$ cat src/rtl/lsu_pkg.sv
// Shared definitions for the byte-serial load/store master: funct3 codes,
// FSM states and request decode helpers.
package lsu_pkg;

  localparam logic [2:0] LB  = 3'b000;
  localparam logic [2:0] LH  = 3'b001;
  localparam logic [2:0] LW  = 3'b010;
  localparam logic [2:0] LBU = 3'b100;
  localparam logic [2:0] LHU = 3'b101;
  localparam logic [2:0] SB  = 3'b000;
  localparam logic [2:0] SH  = 3'b001;
  localparam logic [2:0] SW  = 3'b010;

  typedef enum logic [1:0] {IDLE, REQ, RDATA, RESP} state_e;

  function automatic logic [2:0] nbytes(input logic [2:0] f3);
    case (f3[1:0])
      SB[1:0]: return 3'd1;
      SH[1:0]: return 3'd2;
      SW[1:0]: return 3'd4;
      default: return 3'd4;
    endcase
  endfunction

  // Sizes 11 and 110 do not exist; stores have no unsigned variants.
  function automatic logic illegal(input logic [2:0] f3, input logic wren);
    return (f3[1:0] == 2'b11) || (f3 == 3'b110) || (wren && f3[2]);
  endfunction

endpackage

$ cat src/rtl/lsu_byte_master_if.sv
// Core request/response and byte-wide memory bus signals of lsu_byte_master.
interface lsu_byte_master_if #(parameter int ADDR_W = 16);
  logic              i_req_valid;
  logic              o_req_ready;
  logic [ADDR_W-1:0] i_req_addr;
  logic              i_req_wren;
  logic [2:0]        i_req_funct3;
  logic [31:0]       i_req_wdata;
  logic              o_rsp_valid;
  logic [31:0]       o_rsp_rdata;
  logic              o_rsp_err;
  logic              o_mem_req;
  logic              i_mem_gnt;
  logic [ADDR_W-1:0] o_mem_addr;
  logic              o_mem_we;
  logic [7:0]        o_mem_wdata;
  logic              i_mem_rvalid;
  logic [7:0]        i_mem_rdata;

  modport master (
    input  i_req_valid, i_req_addr, i_req_wren, i_req_funct3, i_req_wdata,
    input  i_mem_gnt, i_mem_rvalid, i_mem_rdata,
    output o_req_ready, o_rsp_valid, o_rsp_rdata, o_rsp_err,
    output o_mem_req, o_mem_addr, o_mem_we, o_mem_wdata
  );

  modport slave (
    output i_req_valid, i_req_addr, i_req_wren, i_req_funct3, i_req_wdata,
    output i_mem_gnt, i_mem_rvalid, i_mem_rdata,
    input  o_req_ready, o_rsp_valid, o_rsp_rdata, o_rsp_err,
    input  o_mem_req, o_mem_addr, o_mem_we, o_mem_wdata
  );
endinterface

$ cat src/rtl/lsu_load_extend.sv
// Turns the assembled load buffer into the architectural RV32 load result.
module lsu_load_extend
  import lsu_pkg::*;
(
  input  logic [2:0]  funct3,
  input  logic [31:0] buf_word,
  output logic [31:0] ext_word
);
  always_comb begin
    ext_word = '0;
    case (funct3)
      LB:      ext_word = {{24{buf_word[7]}}, buf_word[7:0]};
      LH:      ext_word = {{16{buf_word[15]}}, buf_word[15:0]};
      LW:      ext_word = buf_word;
      LBU:     ext_word = {24'd0, buf_word[7:0]};
      LHU:     ext_word = {16'd0, buf_word[15:0]};
      default: ext_word = '0;
    endcase
  end
endmodule

$ cat src/rtl/lsu_byte_master.sv
// Splits one RV32 load/store into 1/2/4 byte transactions on a req/gnt/rvalid
// bus and returns the extended load word or an error.
module lsu_byte_master
  import lsu_pkg::*;
#(
  parameter int ADDR_W      = 16,
  parameter int TIMEOUT_CYC = 64
) (
  input logic               i_clk,
  input logic               i_rst_n,
  lsu_byte_master_if.master bus
);
  localparam int CNT_W = $clog2(TIMEOUT_CYC + 1);

  state_e            state;
  logic [ADDR_W-1:0] base;
  logic              wren;
  logic [2:0]        f3;
  logic [31:0]       wdata, rbuf, rbuf_nxt, ext;
  logic [1:0]        k, k1, last;
  logic [CNT_W-1:0]  cnt;
  logic              cnt_done;

  logic              req_ready, rsp_valid, rsp_err, mem_req, mem_we;
  logic [31:0]       rsp_rdata;
  logic [ADDR_W-1:0] mem_addr;
  logic [7:0]        mem_wdata;

  assign k1       = k + 2'd1;
  assign cnt_done = (cnt == CNT_W'(TIMEOUT_CYC - 1));

  // Buffer as it will look once the byte on the bus this cycle is merged in.
  always_comb begin
    rbuf_nxt = rbuf;
    rbuf_nxt[{k, 3'b000} +: 8] = bus.i_mem_rdata;
  end

  lsu_load_extend u_ext (
    .funct3   (f3),
    .buf_word (rbuf_nxt),
    .ext_word (ext)
  );

  always_ff @(posedge i_clk or negedge i_rst_n) begin
    if (!i_rst_n) begin
      state     <= IDLE;
      base      <= '0;
      wren      <= 1'b0;
      f3        <= '0;
      wdata     <= '0;
      rbuf      <= '0;
      k         <= '0;
      last      <= '0;
      cnt       <= '0;
      req_ready <= 1'b0;
      rsp_valid <= 1'b0;
      rsp_err   <= 1'b0;
      rsp_rdata <= '0;
      mem_req   <= 1'b0;
      mem_addr  <= '0;
      mem_we    <= 1'b0;
      mem_wdata <= '0;
    end else begin
      case (state)
        IDLE: begin
          if (bus.i_req_valid && req_ready) begin
            base      <= bus.i_req_addr;
            wren      <= bus.i_req_wren;
            f3        <= bus.i_req_funct3;
            wdata     <= bus.i_req_wdata;
            k         <= '0;
            last      <= 2'(nbytes(bus.i_req_funct3) - 3'd1);
            cnt       <= '0;
            rbuf      <= '0;
            req_ready <= 1'b0;
            if (illegal(bus.i_req_funct3, bus.i_req_wren)) begin
              state     <= RESP;
              rsp_valid <= 1'b1;
              rsp_err   <= 1'b1;
              rsp_rdata <= '0;
            end else begin
              state     <= REQ;
              mem_req   <= 1'b1;
              mem_addr  <= bus.i_req_addr;
              mem_we    <= bus.i_req_wren;
              mem_wdata <= bus.i_req_wdata[7:0];
            end
          end else begin
            req_ready <= 1'b1;
          end
        end

        REQ: begin
          if (bus.i_mem_gnt) begin
            cnt <= '0;
            if (!wren) begin
              state   <= RDATA;
              mem_req <= 1'b0;
            end else if (k == last) begin
              state     <= RESP;
              mem_req   <= 1'b0;
              rsp_valid <= 1'b1;
              rsp_err   <= 1'b0;
              rsp_rdata <= '0;
            end else begin
              // Back-to-back store bytes: req stays high, next byte presented.
              k         <= k1;
              mem_addr  <= base + ADDR_W'(k1);
              mem_wdata <= wdata[{k1, 3'b000} +: 8];
            end
          end else if (cnt_done) begin
            state     <= RESP;
            mem_req   <= 1'b0;
            rsp_valid <= 1'b1;
            rsp_err   <= 1'b1;
            rsp_rdata <= '0;
          end else begin
            cnt <= cnt + CNT_W'(1);
          end
        end

        RDATA: begin
          if (bus.i_mem_rvalid) begin
            rbuf <= rbuf_nxt;
            cnt  <= '0;
            if (k == last) begin
              state     <= RESP;
              rsp_valid <= 1'b1;
              rsp_err   <= 1'b0;
              rsp_rdata <= ext;
            end else begin
              state     <= REQ;
              k         <= k1;
              mem_req   <= 1'b1;
              mem_addr  <= base + ADDR_W'(k1);
              mem_wdata <= wdata[{k1, 3'b000} +: 8];
            end
          end else if (cnt_done) begin
            state     <= RESP;
            rsp_valid <= 1'b1;
            rsp_err   <= 1'b1;
            rsp_rdata <= '0;
          end else begin
            cnt <= cnt + CNT_W'(1);
          end
        end

        RESP: begin
          state     <= IDLE;
          rsp_valid <= 1'b0;
          rsp_err   <= 1'b0;
          rsp_rdata <= '0;
          req_ready <= 1'b1;
        end

        default: state <= IDLE;
      endcase
    end
  end

  assign bus.o_req_ready = req_ready;
  assign bus.o_rsp_valid = rsp_valid;
  assign bus.o_rsp_rdata = rsp_rdata;
  assign bus.o_rsp_err   = rsp_err;
  assign bus.o_mem_req   = mem_req;
  assign bus.o_mem_addr  = mem_addr;
  assign bus.o_mem_we    = mem_we;
  assign bus.o_mem_wdata = mem_wdata;

endmodule

$ cat src/flat_wrapper.sv
// flat-port wrapper written by rule: the top's interface ports become plain ports
module lsu_byte_master_flat import lsu_pkg::*;
#(
  parameter int ADDR_W      = 16,
  parameter int TIMEOUT_CYC = 64
)
  (i_clk, i_rst_n, bus_i_req_valid, bus_i_req_addr, bus_i_req_wren, bus_i_req_funct3, bus_i_req_wdata, bus_i_mem_gnt, bus_i_mem_rvalid, bus_i_mem_rdata, bus_o_req_ready, bus_o_rsp_valid, bus_o_rsp_rdata, bus_o_rsp_err, bus_o_mem_req, bus_o_mem_addr, bus_o_mem_we, bus_o_mem_wdata);
  lsu_byte_master_if #(.ADDR_W(ADDR_W)) bus_i ();
  input logic i_clk;
  input logic i_rst_n;
  input wire logic [$bits(bus_i.i_req_valid)-1:0] bus_i_req_valid;
  input wire logic [$bits(bus_i.i_req_addr)-1:0] bus_i_req_addr;
  input wire logic [$bits(bus_i.i_req_wren)-1:0] bus_i_req_wren;
  input wire logic [$bits(bus_i.i_req_funct3)-1:0] bus_i_req_funct3;
  input wire logic [$bits(bus_i.i_req_wdata)-1:0] bus_i_req_wdata;
  input wire logic [$bits(bus_i.i_mem_gnt)-1:0] bus_i_mem_gnt;
  input wire logic [$bits(bus_i.i_mem_rvalid)-1:0] bus_i_mem_rvalid;
  input wire logic [$bits(bus_i.i_mem_rdata)-1:0] bus_i_mem_rdata;
  output wire logic [$bits(bus_i.o_req_ready)-1:0] bus_o_req_ready;
  output wire logic [$bits(bus_i.o_rsp_valid)-1:0] bus_o_rsp_valid;
  output wire logic [$bits(bus_i.o_rsp_rdata)-1:0] bus_o_rsp_rdata;
  output wire logic [$bits(bus_i.o_rsp_err)-1:0] bus_o_rsp_err;
  output wire logic [$bits(bus_i.o_mem_req)-1:0] bus_o_mem_req;
  output wire logic [$bits(bus_i.o_mem_addr)-1:0] bus_o_mem_addr;
  output wire logic [$bits(bus_i.o_mem_we)-1:0] bus_o_mem_we;
  output wire logic [$bits(bus_i.o_mem_wdata)-1:0] bus_o_mem_wdata;
  assign bus_i.i_req_valid = bus_i_req_valid;
  assign bus_i.i_req_addr = bus_i_req_addr;
  assign bus_i.i_req_wren = bus_i_req_wren;
  assign bus_i.i_req_funct3 = bus_i_req_funct3;
  assign bus_i.i_req_wdata = bus_i_req_wdata;
  assign bus_i.i_mem_gnt = bus_i_mem_gnt;
  assign bus_i.i_mem_rvalid = bus_i_mem_rvalid;
  assign bus_i.i_mem_rdata = bus_i_mem_rdata;
  assign bus_o_req_ready = bus_i.o_req_ready;
  assign bus_o_rsp_valid = bus_i.o_rsp_valid;
  assign bus_o_rsp_rdata = bus_i.o_rsp_rdata;
  assign bus_o_rsp_err = bus_i.o_rsp_err;
  assign bus_o_mem_req = bus_i.o_mem_req;
  assign bus_o_mem_addr = bus_i.o_mem_addr;
  assign bus_o_mem_we = bus_i.o_mem_we;
  assign bus_o_mem_wdata = bus_i.o_mem_wdata;
  lsu_byte_master #(.ADDR_W(ADDR_W), .TIMEOUT_CYC(TIMEOUT_CYC)) u_core (.i_clk(i_clk), .i_rst_n(i_rst_n), .bus(bus_i));
endmodule
$ cat config.mk
export PLATFORM = asap7
export DESIGN_NAME = lsu_byte_master_flat
export DESIGN_NICKNAME = d
export VERILOG_FILES = /design/src/rtl/lsu_pkg.sv /design/src/rtl/lsu_byte_master_if.sv /design/src/rtl/lsu_load_extend.sv /design/src/rtl/lsu_byte_master.sv /design/src/flat_wrapper.sv
export SDC_FILE = /design/constraint.sdc
export NUM_CORES = 1
export LEC_CHECK = 0
export ABC_AREA = 1
export BUFFER_PORTS_ARGS = -buffer_cell BUFx4_ASAP7_75t_R
export CORE_AREA = 0.8 0.8 16.6 16.8
export CORNER = WC
export DETAILED_ROUTE_END_ITERATION = 6
export DIE_AREA = 0 0 17.4 17.6
export PLACE_DENSITY = 0.9
export SYNTH_ARGS = -nofsm -noshare
export SYNTH_HDL_FRONTEND = slang
export SYNTH_SLANG_ARGS = --single-unit
export TNS_END_PERCENT = 30
$ cat constraint.sdc
# times in ps, capacitances in fF
create_clock -name i_clk -period 585 [get_ports i_clk]
set_input_delay 0 -clock i_clk [delete_from_list [all_inputs] [get_ports i_clk]]
set_output_delay 0 -clock i_clk [all_outputs]
set_load 5 [all_outputs]
# == After elaboration in Yosys (flattened, before gate mapping) ==
# Cells that the tools add are included.
# word_totals
in_bits,65
out_inout_bits,61
regBits,158
# classes
addsub,5
n_bitwise,1
n_shift,3
mux,76
eq_ne,24
reduce_logical,20
# ops
cell,n
2-to-1 mux 32 bit,10
case mux 32 bit (5 select lines),1
case mux 32 bit (4 select lines),1
2-to-1 mux 16 bit,6
case mux 32 bit (2 select lines),1
2-to-1 mux 8 bit,6
case mux 16 bit (3 select lines),1
bitwise mux 32 bit,1
"variable shift 8 x 7 -> 32 bit, first input constant",1
indexed part select 32 x 6 -> 8 bit,1
indexed part select 8 x 7 -> 32 bit,1
2-to-1 mux 2 bit,15
2-to-1 mux 7 bit,4
case mux 8 bit (3 select lines),1
2-to-1 mux 1 bit,21
case mux 7 bit (3 select lines),1
adder 16 x 2 -> 16 bit,1
"!= test 3 x 2 -> 1 bit, second input constant",4
AND reduction 5 bit,2
"equality test 3 bit, second input constant",3
AND reduction 3 bit,3
"!= test 2 bit, second input constant",4
case mux 1 bit (4 select lines),2
case mux 2 bit (4 select lines),1
other kinds (26),37

# == Logic depth before layout (Yosys ltp) ==
# Gate-level depths: netlist of the first run.
# depth
ltp_word,7
mapped_depth,12

# == Hierarchy ==
# Synthesis of the first run repeated with hierarchy kept, for this count alone.
# unflattened
hier_cells,1054
hier_area_um2,145.100
# by_module_without_submodules
mod,area_per_inst_um2,seq_area_each_um2,cells_per_inst,n_inst
lsu_byte_master,137.533,59.516,979,1
lsu_load_extend,7.567,0.000,75,1

# == Least setup slack after synthesis of the first run ==
# Ideal clock, no wire load.
# synth_path
path_kind,register to register
startpoint,register u_core.k[0]
endpoint,register u_core.mem_addr[11] (netlist: u_core.bus.o_mem_addr[11])
path_stages_with_launch,13
period_less_slack_ps,566.4
setup_ps,36.6
t_required_ps,548.4
path_slack_ps,18.6
t_arrival_ps,529.8
path_buffers,2
path_cell_list,DFFASRHQNx1 BUFx2 BUFx2 XNOR2x2 INVx1 FAx1 NOR2x1 NAND2x1 NOR2x1 NAND2x1 NAND2x1 OA21x2 OAI21x1
# synth_via
elab_chain_len,6
elab_cells_between_ends,8
# synth_lines
element,line,text
"start, declared",lsu_byte_master.sv:20,"logic [1:0] k, k1, last;"
"start signal, assigned",lsu_byte_master.sv:107,k <= k1;
"start signal, assigned",lsu_byte_master.sv:133,k <= k1;
adder 2 x 1 -> 2 bit,lsu_byte_master.sv:29,assign k1 = k + 2'd1;
adder 16 x 2 -> 16 bit,"lsu_byte_master.sv:108, lsu_byte_master.sv:135",
2-to-1 mux 16 bit (*),"lsu_byte_master.sv:99, lsu_byte_master.sv:126",
2-to-1 mux 16 bit,lsu_byte_master.sv:96,if (!wren) begin
2-to-1 mux 16 bit,lsu_byte_master.sv:94,if (bus.i_mem_gnt) begin
case mux 16 bit (3 select lines) (*),lsu_byte_master.sv:64,case (state)
"end signal, assigned",lsu_byte_master.sv:84,mem_addr <= bus.i_req_addr;
"end signal, assigned",lsu_byte_master.sv:108,mem_addr <= base + ADDR_W'(k1);
"end signal, assigned",lsu_byte_master.sv:135,mem_addr <= base + ADDR_W'(k1);
"end, declared",lsu_byte_master.sv:26,logic [ADDR_W-1:0] mem_addr;
# Every way passes the cells marked *; elsewhere a longest branch is shown, timed or not. The select of a mux whose other input is x is not followed.
# A chain may end at the register's enable or synchronous reset.

# == Worst setup path in the final report of the first run ==
# layout_path
startpoint,register u_core.k[0]
endpoint,register u_core.mem_addr[10] (netlist: u_core.bus.o_mem_addr[10])
# Same word-level chain as after synthesis.

==> metrics.txt, run 1 <==
Worst Skew 9.07 ps; Remaining DRCs 0; Final Cycle Share 98.5%; Initial DRC Count 334; Rel. slew slack 28.3%; Detailed Place HPWL 2170 µm; TritonCTS clock tree done; slowest stage delay, CP ~100 ps; Layout Nets 1686; most used cell along the critical path BUFx3; # port buffers 125; clock tree buffer depth 2; Die X 17.4 µm; Peak Freq 1740 MHz; Vias/cell just over 7; ys async rst share between 90% and 100%; Vias 12500; endpoints failing setup 0; fin cells 1751; Least-Margin Pin Slew 229 ps; worst vdd ir 4.21 mV; CP Launch Type flop; register area slightly below 60 µm²; Static Leakage 2030 nW; total clock sinks ~160; WL M3 2140 µm; Ports 126; Critical-path top delay cell DFFASRHQNx1; Routed Antenna Nets 0; cts bufs inserted 17; post-layout min period 576 ps; WL/cell 2.20 µm; clock-pin transition on the worst setup and hold timing paths 28 ps; Core Footprint 251 µm²; GRT Total Usage 15.3%; HP Class in -> reg; number of synthesis warnings 1; power density cells 8540 nW/µm²; share of cells above drive strength 1 between 30 and 40%; Max-Cap Viols 0; n_diodes 0; Seq/Total Area, Yosys 40.3%; WP data required around 680 ps; Arrival @ worst endpoint 672 ps; Detailed Route WL approximately 3900 µm; cell count after synthesis approximately 1100; worst skew pair latency between 100 and 150 ps; critical path class reg -> reg; status complete, no violations; first-pass GRT wire length 5940 µm; Multi-input gate area between 70 and 80 µm²; pin count of the biggest net entering global routing 91; WL M2 1050 µm; R2R Setup Slk 9 ps; Netlist cell types 33; dpl cells around 1500; Initial Utilization 58.8%; Mapped Avg Cell Area 0.135 µm²; Area Growth Syn to Fin 31.8%; gpl congestion 0.562; FP Rows 59; final hold viol count 0; fin. max-slew vios 0; routed length on M4 508 µm; vias in the first global route about 12000; die height 17.6 µm; worst-path fanout max 22; crit end category flop; Synth Cell Area 148 µm²; Die ar. 306 µm²; #FFs+latches synth 157; Root Buffer BUFx4; Fillers slightly below 1000; grt ovf 0; htree depth 4; first-pass iteration count of the detailed router 4; top_reg_cell synth DFFASRHQNx1; crit path cell chain BUFx3 > BUFx3 > XNOR2x2 > NAND2x1 > AOI21x1 > NOR2x2 > AND2x4 > INVx3 > OAI21x1 > BUFx2; TNS Setup 0 ps
-- logic make-up (layout without fill, tap and decap cells) --
group / Yosys count / count (layout) / synth area share, %
buffers and inverters: 205 / 585 / 7.64
AND/OR/NAND/NOR: 342 / 342 / 22.2
adder cells (fa/ha/maj): 1 / 1 / 0.138
AO/OA/AOI/OAI: 383 / 383 / 28.9
other: 1 / 157 / 0.0296
XOR/XNOR: 8 / 8 / 0.868
flip-flops: 157 / 157 / 40.3
-- sequential cells by signal (all words and copies together), names as in the netlist, 7 cells and up --
name and cells:
u_core.bus.o_rsp_rdata 32, u_core.bus.o_mem_addr 16, u_core.rbuf 32, u_core.cnt 7, u_core.bus.o_mem_wdata 8, u_core.wdata 32
u_core.base 16
-- path summary, 6_finish.rpt --
path,from,end,depth (start not counted)
min reg2reg,u_core.bus.o_mem_addr[2],u_core.bus.o_mem_addr[2],1
max reg2reg,u_core.k[0],u_core.bus.o_mem_addr[10],10
max,u_core.k[0],u_core.bus.o_mem_addr[10],10
min in group asynchronous,i_rst_n,u_core.base[14],6
min,bus_i_mem_rdata[5],u_core.bus.o_rsp_rdata[5],6
max in group asynchronous,i_rst_n,u_core.bus.o_rsp_rdata[30],6
-- where the power goes --
part | internal, W | switching (W) | total [W]
logic | 0.000398 | 0.000589 | 0.000989
clock network | 0.000112 | 0.000122 | 0.000235
registers | 0.000355 | 0.0000842 | 0.000439
-- critical path, delay by kind of cell (launching register included) --
kind            cells  cell delay, ps
compound gates      2              63
buf+inv             4             178
xor+xnor            1              70
flops               1             101
simple gates        3             125
-- cells in the mapped netlist (3+ instances only) --
cell         instances  area, µm²
AOI21x1             54       6.30
AO21x1             100       8.75
OA21x2               7      0.714
OR2x2                3      0.262
INVx1              131       5.73
AND2x2              29       2.54
BUFx3                6      0.525
DFFASRHQNx1        157       59.5
OR3x1               12       1.05
NAND2x1             40       3.50
NOR2x2               3      0.437
NAND3x1             29       4.65
AO22x1              33       4.33
OAI21x1            170       19.8
NOR2x1             171       15.0
OAI22x1             10       1.46
AOI22x1              9       1.31
AND3x1              47       4.11
XNOR2x2              6      0.962
BUFx2               63       4.59
-- repair_timing --
item / 4_1_cts / 5_1_grt
setup buffers: 0 / 7
endpoints found under the setup margin: 0 / 17
hold buffers: 250 / 0
endpoints found under the hold margin: 240 / 0
-- layout by cell type, fill, tap and decap left out, types with 2 or more instances in the layout --
| cell type | count |
|---|---|
| AOI22x1 | 9 |
| NAND2x1 | 39 |
| OAI21x1 | 170 |
| OA21x2 | 7 |
| BUFx2 | 277 |
| CKINVDCx6p67 | 4 |
| XNOR2x2 | 6 |
| INVx8 | 2 |
| AND2x2 | 29 |
| NOR3x1 | 2 |
| BUFx10 | 16 |
| BUFx6f | 2 |
| INVx6 | 2 |
| AOI21x1 | 54 |
| NAND3x1 | 28 |
| TIEHIx1 | 157 |
| XOR2x2 | 2 |
| INVx2 | 2 |
| AND3x1 | 47 |
| AO21x1 | 100 |
| NOR2x2 | 3 |
| NOR2x1 | 171 |
| BUFx3 | 9 |
| INVx1 | 130 |
| BUFx5 | 5 |
| OR3x1 | 12 |
| DFFASRHQNx1 | 157 |
| INVx3 | 3 |
| BUFx4 | 125 |
| CKINVDCx8 | 2 |
| OAI22x1 | 10 |
| AO22x1 | 33 |
| CKINVDCx5p33 | 2 |
| OR2x2 | 3 |
| NAND2x2 | 3 |
-- routing by layer --
metal | track usage (%) | vias to the layer above
M1 | - | 4511
M2 | 31.8 | 6653
M3 | 35.1 | 1120
M4 | 3.35 | 169
M5 | 3.95 | 2
M6 | 0 | 0
M7 | 0 | -
-- final cells by class --
cell class | instances | share of cell area, %
repair buffers | 418 | 17.8
flip-flops and latches | 157 | 30.6
multi-input cells | 734 | 39.6
well taps | 118 | 1.77
clock inverters | 15 | 1.92
inverters | 135 | 3.10
tie cells | 157 | 3.53
clock buffers | 17 | 1.73
-- per-stage QoR --
step                cell area, µm²  setup WS, ps  power [W]  hold slack [ps]  util [%]
global route                   195         -3.07    0.00171             2.46      77.5
floorplan                      155          18.6    0.00117            -28.2         -
detailed placement             169          27.2    0.00131             42.5      67.1
global placement               169          40.1    0.00130             46.1      67.1
finish                         195          8.92    0.00166             6.11      77.5
CTS                            194          10.2    0.00162             1.90      77.2
(Power assumes the default switching activity.)
==> run 2: changes to the inputs <==
==> constraint.sdc (replaced) <==
# times in ps, capacitances in fF
create_clock -name i_clk -period 605 [get_ports i_clk]
set_input_delay 0 -clock i_clk [delete_from_list [all_inputs] [get_ports i_clk]]
set_output_delay 0 -clock i_clk [all_outputs]
set_load 5 [all_outputs]
==> run 2 against run 1 <==
Combinational power is 3.4% lower. Flip-flop and latch count did not move. Cell area decreased by 0.26%. Global-route usage up 0.55 points. Clock-buffer cell count did not move. Via count grew 1.9%. Largest cell class unchanged.
==> metrics.txt, run 2 (synthesis gave the netlist of run 1 again) <==
status complete, no violations (unchanged); Tot Pwr 0.00162 W (was 0.00166 W); Max-Cap Viols 0 (unchanged); post-route core utilization 77.3% (was 77.5%); Final Cycle Share 99.1% (was 98.5%); WP data required 703 ps (was 681 ps); vias in the first global route 11900 (was 11500); worst-path fanout max 5 (was 22); post-layout min period 600 ps (was 576 ps); Static Leakage 2020 nW (was 2030 nW); Core Footprint 251 µm² (unchanged); critical path launch point u_core.k[0] (unchanged); TritonCTS clock tree done (unchanged); endpoints failing setup 0 (unchanged); power density cells 8320 nW/µm² (was 8540 nW/µm²); Final WS setup 5.15 ps (was 8.92 ps); Routed Antenna Nets 0 (unchanged); final hold viol count 0 (unchanged); Largest delay share family, worst path simple AND/OR/NAND/NOR gates (was buffers and inverters); Layout Nets 1677 (was 1686); WL/cell 2.28 µm (was 2.20 µm); commonest non-fill, non-tap cell in the layout BUFx2 (unchanged); Detailed Place HPWL 2220 µm (was 2170 µm); GRT Total Usage 15.8% (was 15.3%); Initial Utilization 58.8% (unchanged); crit path cell chain INVx1 > OR2x2 > INVx1 > FAx1 > NOR2x1 > NAND3x2 > NOR2x1 > NOR2x1 > AOI22x1 > BUFx2 > OAI21x1 > BUFx2 (was BUFx3 > BUFx3 > XNOR2x2 > NAND2x1 > AOI21x1 > NOR2x2 > AND2x4 > INVx3 > OAI21x1 > BUFx2); HP Class in -> async (was in -> reg); fin. max-slew vios 0 (unchanged); first-pass GRT wire length 6190 µm (was 5940 µm); grt ovf 0 (unchanged); htree depth 4 (unchanged); M4 usage 3.40% (was 3.35%); R2R Setup Slk 5 ps (was 9 ps); first-pass iteration count of the detailed router 4 (unchanged); TNS Setup 0 ps (unchanged); CP Launch Type flop (unchanged); commonest non-fill, non-tap cells in the layout BUFx2 (271), NOR2x1 (171), OAI21x1 (170) (was BUFx2 (277), NOR2x1 (171), OAI21x1 (170)); Ports 126 (unchanged); # port buffers 125 (unchanged); Vias 12700 (was 12500); Least-Margin Pin Slew 307 ps (was 229 ps); grt M3 use 35.9% (was 35.1%); worst vdd ir 4.03 mV (was 4.21 mV); Worst Skew 10.8 ps (was 9.07 ps); Initial DRC Count 333 (was 334); R2R Path Start u_core.k[0] (unchanged); Die ar. 306 µm² (unchanged); critical path class reg -> reg (unchanged); share of cells above drive strength 1 30.8% (was 31.3%); cts bufs inserted 17 (unchanged); register area 59.5 µm² (unchanged); GRT Max-Usage Layer M3 (unchanged); gpl congestion 0.554 (was 0.562); Arrival @ worst endpoint 698 ps (was 672 ps); Root Buffer BUFx4 (unchanged); Detailed Route WL 3980 µm (was 3860 µm); Bufs and invs on worst path 4 (unchanged); Fillers 917 (was 989); Placed Area 169 µm² (about the same); global routing usage on M2 33.0% (was 31.8%); clock-pin transition on the worst setup and hold timing paths 29 ps (was 28 ps); FP Rows 59 (unchanged); Remaining DRCs 0 (unchanged); Design Area, Final 194 µm² (was 195 µm²); Vias/cell 7.28 (was 7.11); pin count of the biggest net entering global routing 105 (was 91); worst skew pair latency 130 ps (about the same); dpl ws 47.5 ps (was 27.2 ps); Critical-path top delay cell DFFASRHQNx1 (unchanged); n_diodes 0 (unchanged); total clock sinks 157 (unchanged); crit end category flop (unchanged); Rel. slew slack 4.13% (was 28.3%); slowest stage delay, CP 118 ps (was 101 ps); Die X 17.4 µm (unchanged); most used cell along the critical path NOR2x1 (was BUFx3); Peak Freq 1670 MHz (was 1740 MHz); Multi-input gate area 77.1 µm² (about the same); Area Growth Syn to Fin 31.5% (was 31.8%); clock tree buffer depth 2 (unchanged); die height 17.6 µm (unchanged)
run 2: cell count changes in the layout (fill, tap and decap cells not counted), sizes merged:
cell     before  now
BUF         435  426
CKINVDC       9   10
INV         141  140
run 2: tightest hold or removal path, stage by stage:
cell and delay (ps):
BUFx2 19, BUFx2 22, BUFx2 24, BUFx6f 20
BUFx2 29, BUFx8 68
run 2: report_power, final:
part	internal [W]	total [W]	switching, W
Combinational	0.000381	0.000955	0.000573
Sequential	0.000343	0.000427	0.0000836
Clock	0.000110	0.000234	0.000124
Total	0.000834	0.00162	0.000781
run 2: through the flow:
step | instances | hold WS [ps]
after detailed placement | 1463 | 36.6
after floorplan | 1253 | -28.2
after global placement | 1463 | 37.9
after CTS | 1738 | 2.65
after global routing | 1742 | 3.30
final | 1742 | 4.73
run 2: repair_timing:
| action | in CTS | in global routing |
|---|---|---|
| hold buffers | 243 | 0 |
| setup buffers | 0 | 4 |
| setup endpoints to repair | 0 | 1 |
| hold endpoints to repair | 231 | 0 |
run 2: per-layer routing:
| layer | vias up | wire length (µm) | share of wire [%] |
|---|---|---|---|
| M1 | 4493 | - | - |
| M2 | 6765 | 1100 | 28 |
| M3 | 1267 | 2180 | 55 |
| M4 | 163 | 534 | 13 |
| M5 | 0 | 159 | 4.0 |
| M6 | 0 | 0 | 0 |
| M7 | - | 0 | 0 |
run 2: final cells by class:
cell class	instances	area share, %
multi-input cells	734	39.7
clock buffers	17	1.73
inverters	135	3.11
tie cells	157	3.53
well taps	118	1.77
repair buffers	409	17.5
clock inverters	15	2.02
flip-flops and latches	157	30.6
run 2: final timing paths:
check                                            end  cells after the start
min in group i_clk         u_core.bus.o_rsp_rdata[0]                      6
setup reg to reg           u_core.bus.o_mem_addr[10]                     12
setup / recovery           u_core.bus.o_mem_addr[10]                     12
hold / removal                         u_core.cnt[6]                      6
max in group asynchronous             u_core.base[4]                      6
hold reg to reg             u_core.bus.o_mem_addr[5]                      1
==> run 3: changes to the inputs <==
--- a/config.mk
+++ b/config.mk
@@ -9,9 +9,10 @@
 export BUFFER_PORTS_ARGS = -buffer_cell BUFx4_ASAP7_75t_R
 export CORE_AREA = 0.8 0.8 16.6 16.8
 export CORNER = WC
+export CTS_CLUSTER_DIAMETER = 8
 export DETAILED_ROUTE_END_ITERATION = 6
 export DIE_AREA = 0 0 17.4 17.6
-export PLACE_DENSITY = 0.9
+export PLACE_DENSITY_LB_ADDON = 0.08
 export SYNTH_ARGS = -nofsm -noshare
 export SYNTH_HDL_FRONTEND = slang
 export SYNTH_SLANG_ARGS = --single-unit
==> run 3 against run 2 <==
Final cell count up 0.11%. Core utilization down 0.35 points. Via count down 4.6%. Worst setup slack better by 22 ps. Cell area down 0.46%.
==> metrics.txt, run 3 (synthesis gave the netlist of run 1 again) <==
Static Leakage 2020 nW (about the same); first-pass iteration count of the detailed router 4 (unchanged); vias in the first global route 11300 (was 11900); Die ar. 306 µm² (unchanged); Core Footprint 251 µm² (unchanged); crit end category flop (unchanged); crit path cell chain INVx1 > OR2x2 > INVx1 > FAx1 > NOR2x1 > NAND3x2 > NOR2x1 > NOR2x1 > AOI22x1 > BUFx2 > OAI21x1 > BUFx2 (unchanged); Min-Delay Endpoint u_core.cnt[4]; fin. max-slew vios 0 (unchanged); total clock sinks 157 (unchanged); worst skew pair latency 127 ps (was 130 ps); Tot Pwr 0.00158 W (was 0.00162 W); commonest non-fill, non-tap cells in the layout BUFx2 (269), NOR2x1 (171), OAI21x1 (170) (was BUFx2 (271), NOR2x1 (171), OAI21x1 (170)); endpoints failing setup 0 (unchanged); cts bufs inserted 17 (unchanged); grt ovf 0 (unchanged); Layout Nets 1679 (was 1677); Rel. slew slack 21.4% (was 4.13%); Fillers 1228 (was 917); n_diodes 0 (unchanged); Die X 17.4 µm (unchanged); post-route core utilization 77.0% (was 77.3%); Initial Utilization 58.8% (unchanged); TNS Setup 0 ps (unchanged); final hold viol count 0 (unchanged); Area Growth Syn to Fin 30.9% (was 31.5%); status complete, no violations (unchanged); clock-pin transition on the worst setup and hold timing paths 29 ps (about the same); worst vdd ir 3.60 mV (was 4.03 mV); Vias/cell 6.94 (was 7.28); power density cells 8170 nW/µm² (was 8320 nW/µm²); FP Rows 59 (unchanged); # port buffers 125 (unchanged); Remaining DRCs 0 (unchanged); WP data required 698 ps (was 703 ps); Worst Skew 10.5 ps (was 10.8 ps); pin count of the biggest net entering global routing 93 (was 105); Peak Freq 1730 MHz (was 1670 MHz); TritonCTS clock tree done (unchanged); Root Buffer BUFx4 (unchanged); Critical-path top delay cell DFFASRHQNx1 (unchanged); Multi-input gate area 77.1 µm² (unchanged); post-layout min period 578 ps (was 600 ps); R2R Setup Slk 27 ps (was 5 ps); Vias 12100 (was 12700); share of cells above drive strength 1 30.9% (was 30.8%); gpl congestion 0.570 (was 0.554); reg2reg end u_core.bus.o_mem_addr[10] (unchanged); reg2reg path depth 12 (unchanged); Initial DRC Count 229 (was 333); Max-Cap Viols 0 (unchanged); commonest non-fill, non-tap cell in the layout BUFx2 (unchanged); hold path cells 5; Largest delay share family, worst path simple AND/OR/NAND/NOR gates (unchanged); Detailed Place HPWL 2270 µm (was 2220 µm); Routed Antenna Nets 0 (unchanged); HP Class in -> reg (was in -> async); CP Launch Type flop (unchanged); most used cell along the critical path NOR2x1 (unchanged); GRT Total Usage 14.5% (was 15.8%); register area 59.5 µm² (unchanged); WL/cell 2.07 µm (was 2.28 µm); Arrival @ worst endpoint 671 ps (was 698 ps); slowest stage delay, CP 118 ps (about the same); Bufs and invs on worst path 4 (unchanged); R2R Path Start u_core.k[0] (unchanged); Final Cycle Share 95.6% (was 99.1%); die height 17.6 µm (unchanged); clock tree buffer depth 2 (unchanged); first-pass GRT wire length 5690 µm (was 6190 µm); Hold Crit Start bus_i_req_valid; htree depth 4 (unchanged); critical path class reg -> reg (unchanged); Ports 126 (unchanged); Detailed Route WL 3600 µm (was 3980 µm); Least-Margin Pin Slew 252 ps (was 307 ps); worst-path fanout max 5 (unchanged)
## run 3: cell types whose count changed in the layout (fill, tap and decap cells not counted), moves of 2 or more
cell and change:
INVx4 +2, BUFx3 +3, CKINVDCx5p33 +3, INVx8 +2, CKINVDCx8 -5, CKINVDCx10 -2
BUFx2 -2
## run 3: worst max path at each step
stage,slack (ps),cells past startpoint,endpoint,from
finish,27,12,u_core.bus.o_mem_addr[10],u_core.k[0]
global route,-0.4,12,u_core.bus.o_mem_addr[10],u_core.k[0]
CTS,8,9,u_core.bus.o_mem_addr[10],u_core.k[0]
detailed placement,41,8,u_core.bus.o_mem_addr[8],u_core.k[0]
global placement,52,8,u_core.bus.o_mem_addr[10],u_core.k[0]
floorplan,39,12,u_core.bus.o_mem_addr[11],u_core.k[0]
## run 3: worst reg2reg max path: cells and delay by family, from the launching register on
family / cells / stage delay, ps
buffers and inverters: 4 / 121
DFF: 1 / 118
and+or+nand+nor: 5 / 213
adders and majority gates: 1 / 54
AOI/OAI and AO/OA: 2 / 40
## run 3: area by class of cell
class,count,area share [%]
clock buffers,17,1.74
clock inverters,15,1.43
inverters,135,3.12
flip-flops and latches,157,30.8
multi-input cells,734,39.9
well taps,118,1.78
tie cells,157,3.55
repair buffers,411,17.7
## run 3: repair_timing
| action | CTS | global route |
|---|---|---|
| hold endpoints to repair | 233 | 0 |
| hold buffers | 243 | 0 |
| setup endpoints to repair | 0 | 1 |
| setup buffers | 0 | 5 |
## run 3: layer usage
metal | wire length [µm] | global-route usage, %
M7 | 0 | 0
M6 | 0 | 0
M5 | 87 | 2.92
M4 | 401 | 3.04
M3 | 1990 | 33.0
M2 | 1120 | 31.6
## run 3: power by group
part           total [W]  switching [W]  internal, W
combinational   0.000937       0.000555     0.000380
clock           0.000220       0.000114     0.000106
sequential      0.000422      0.0000786     0.000343
total            0.00158       0.000748     0.000829
## run 3: metrics by stage
step	std cells	setup slack (ps)	hold slack [ps]	instance area [µm²]
floorplan	1253	38.6	-28.2	155
global placement	1464	51.5	46.7	169
detailed placement	1464	41.1	44.4	169
CTS	1739	7.91	0.630	193
global route	1744	-0.443	0.442	193
finish	1744	26.9	3.83	193
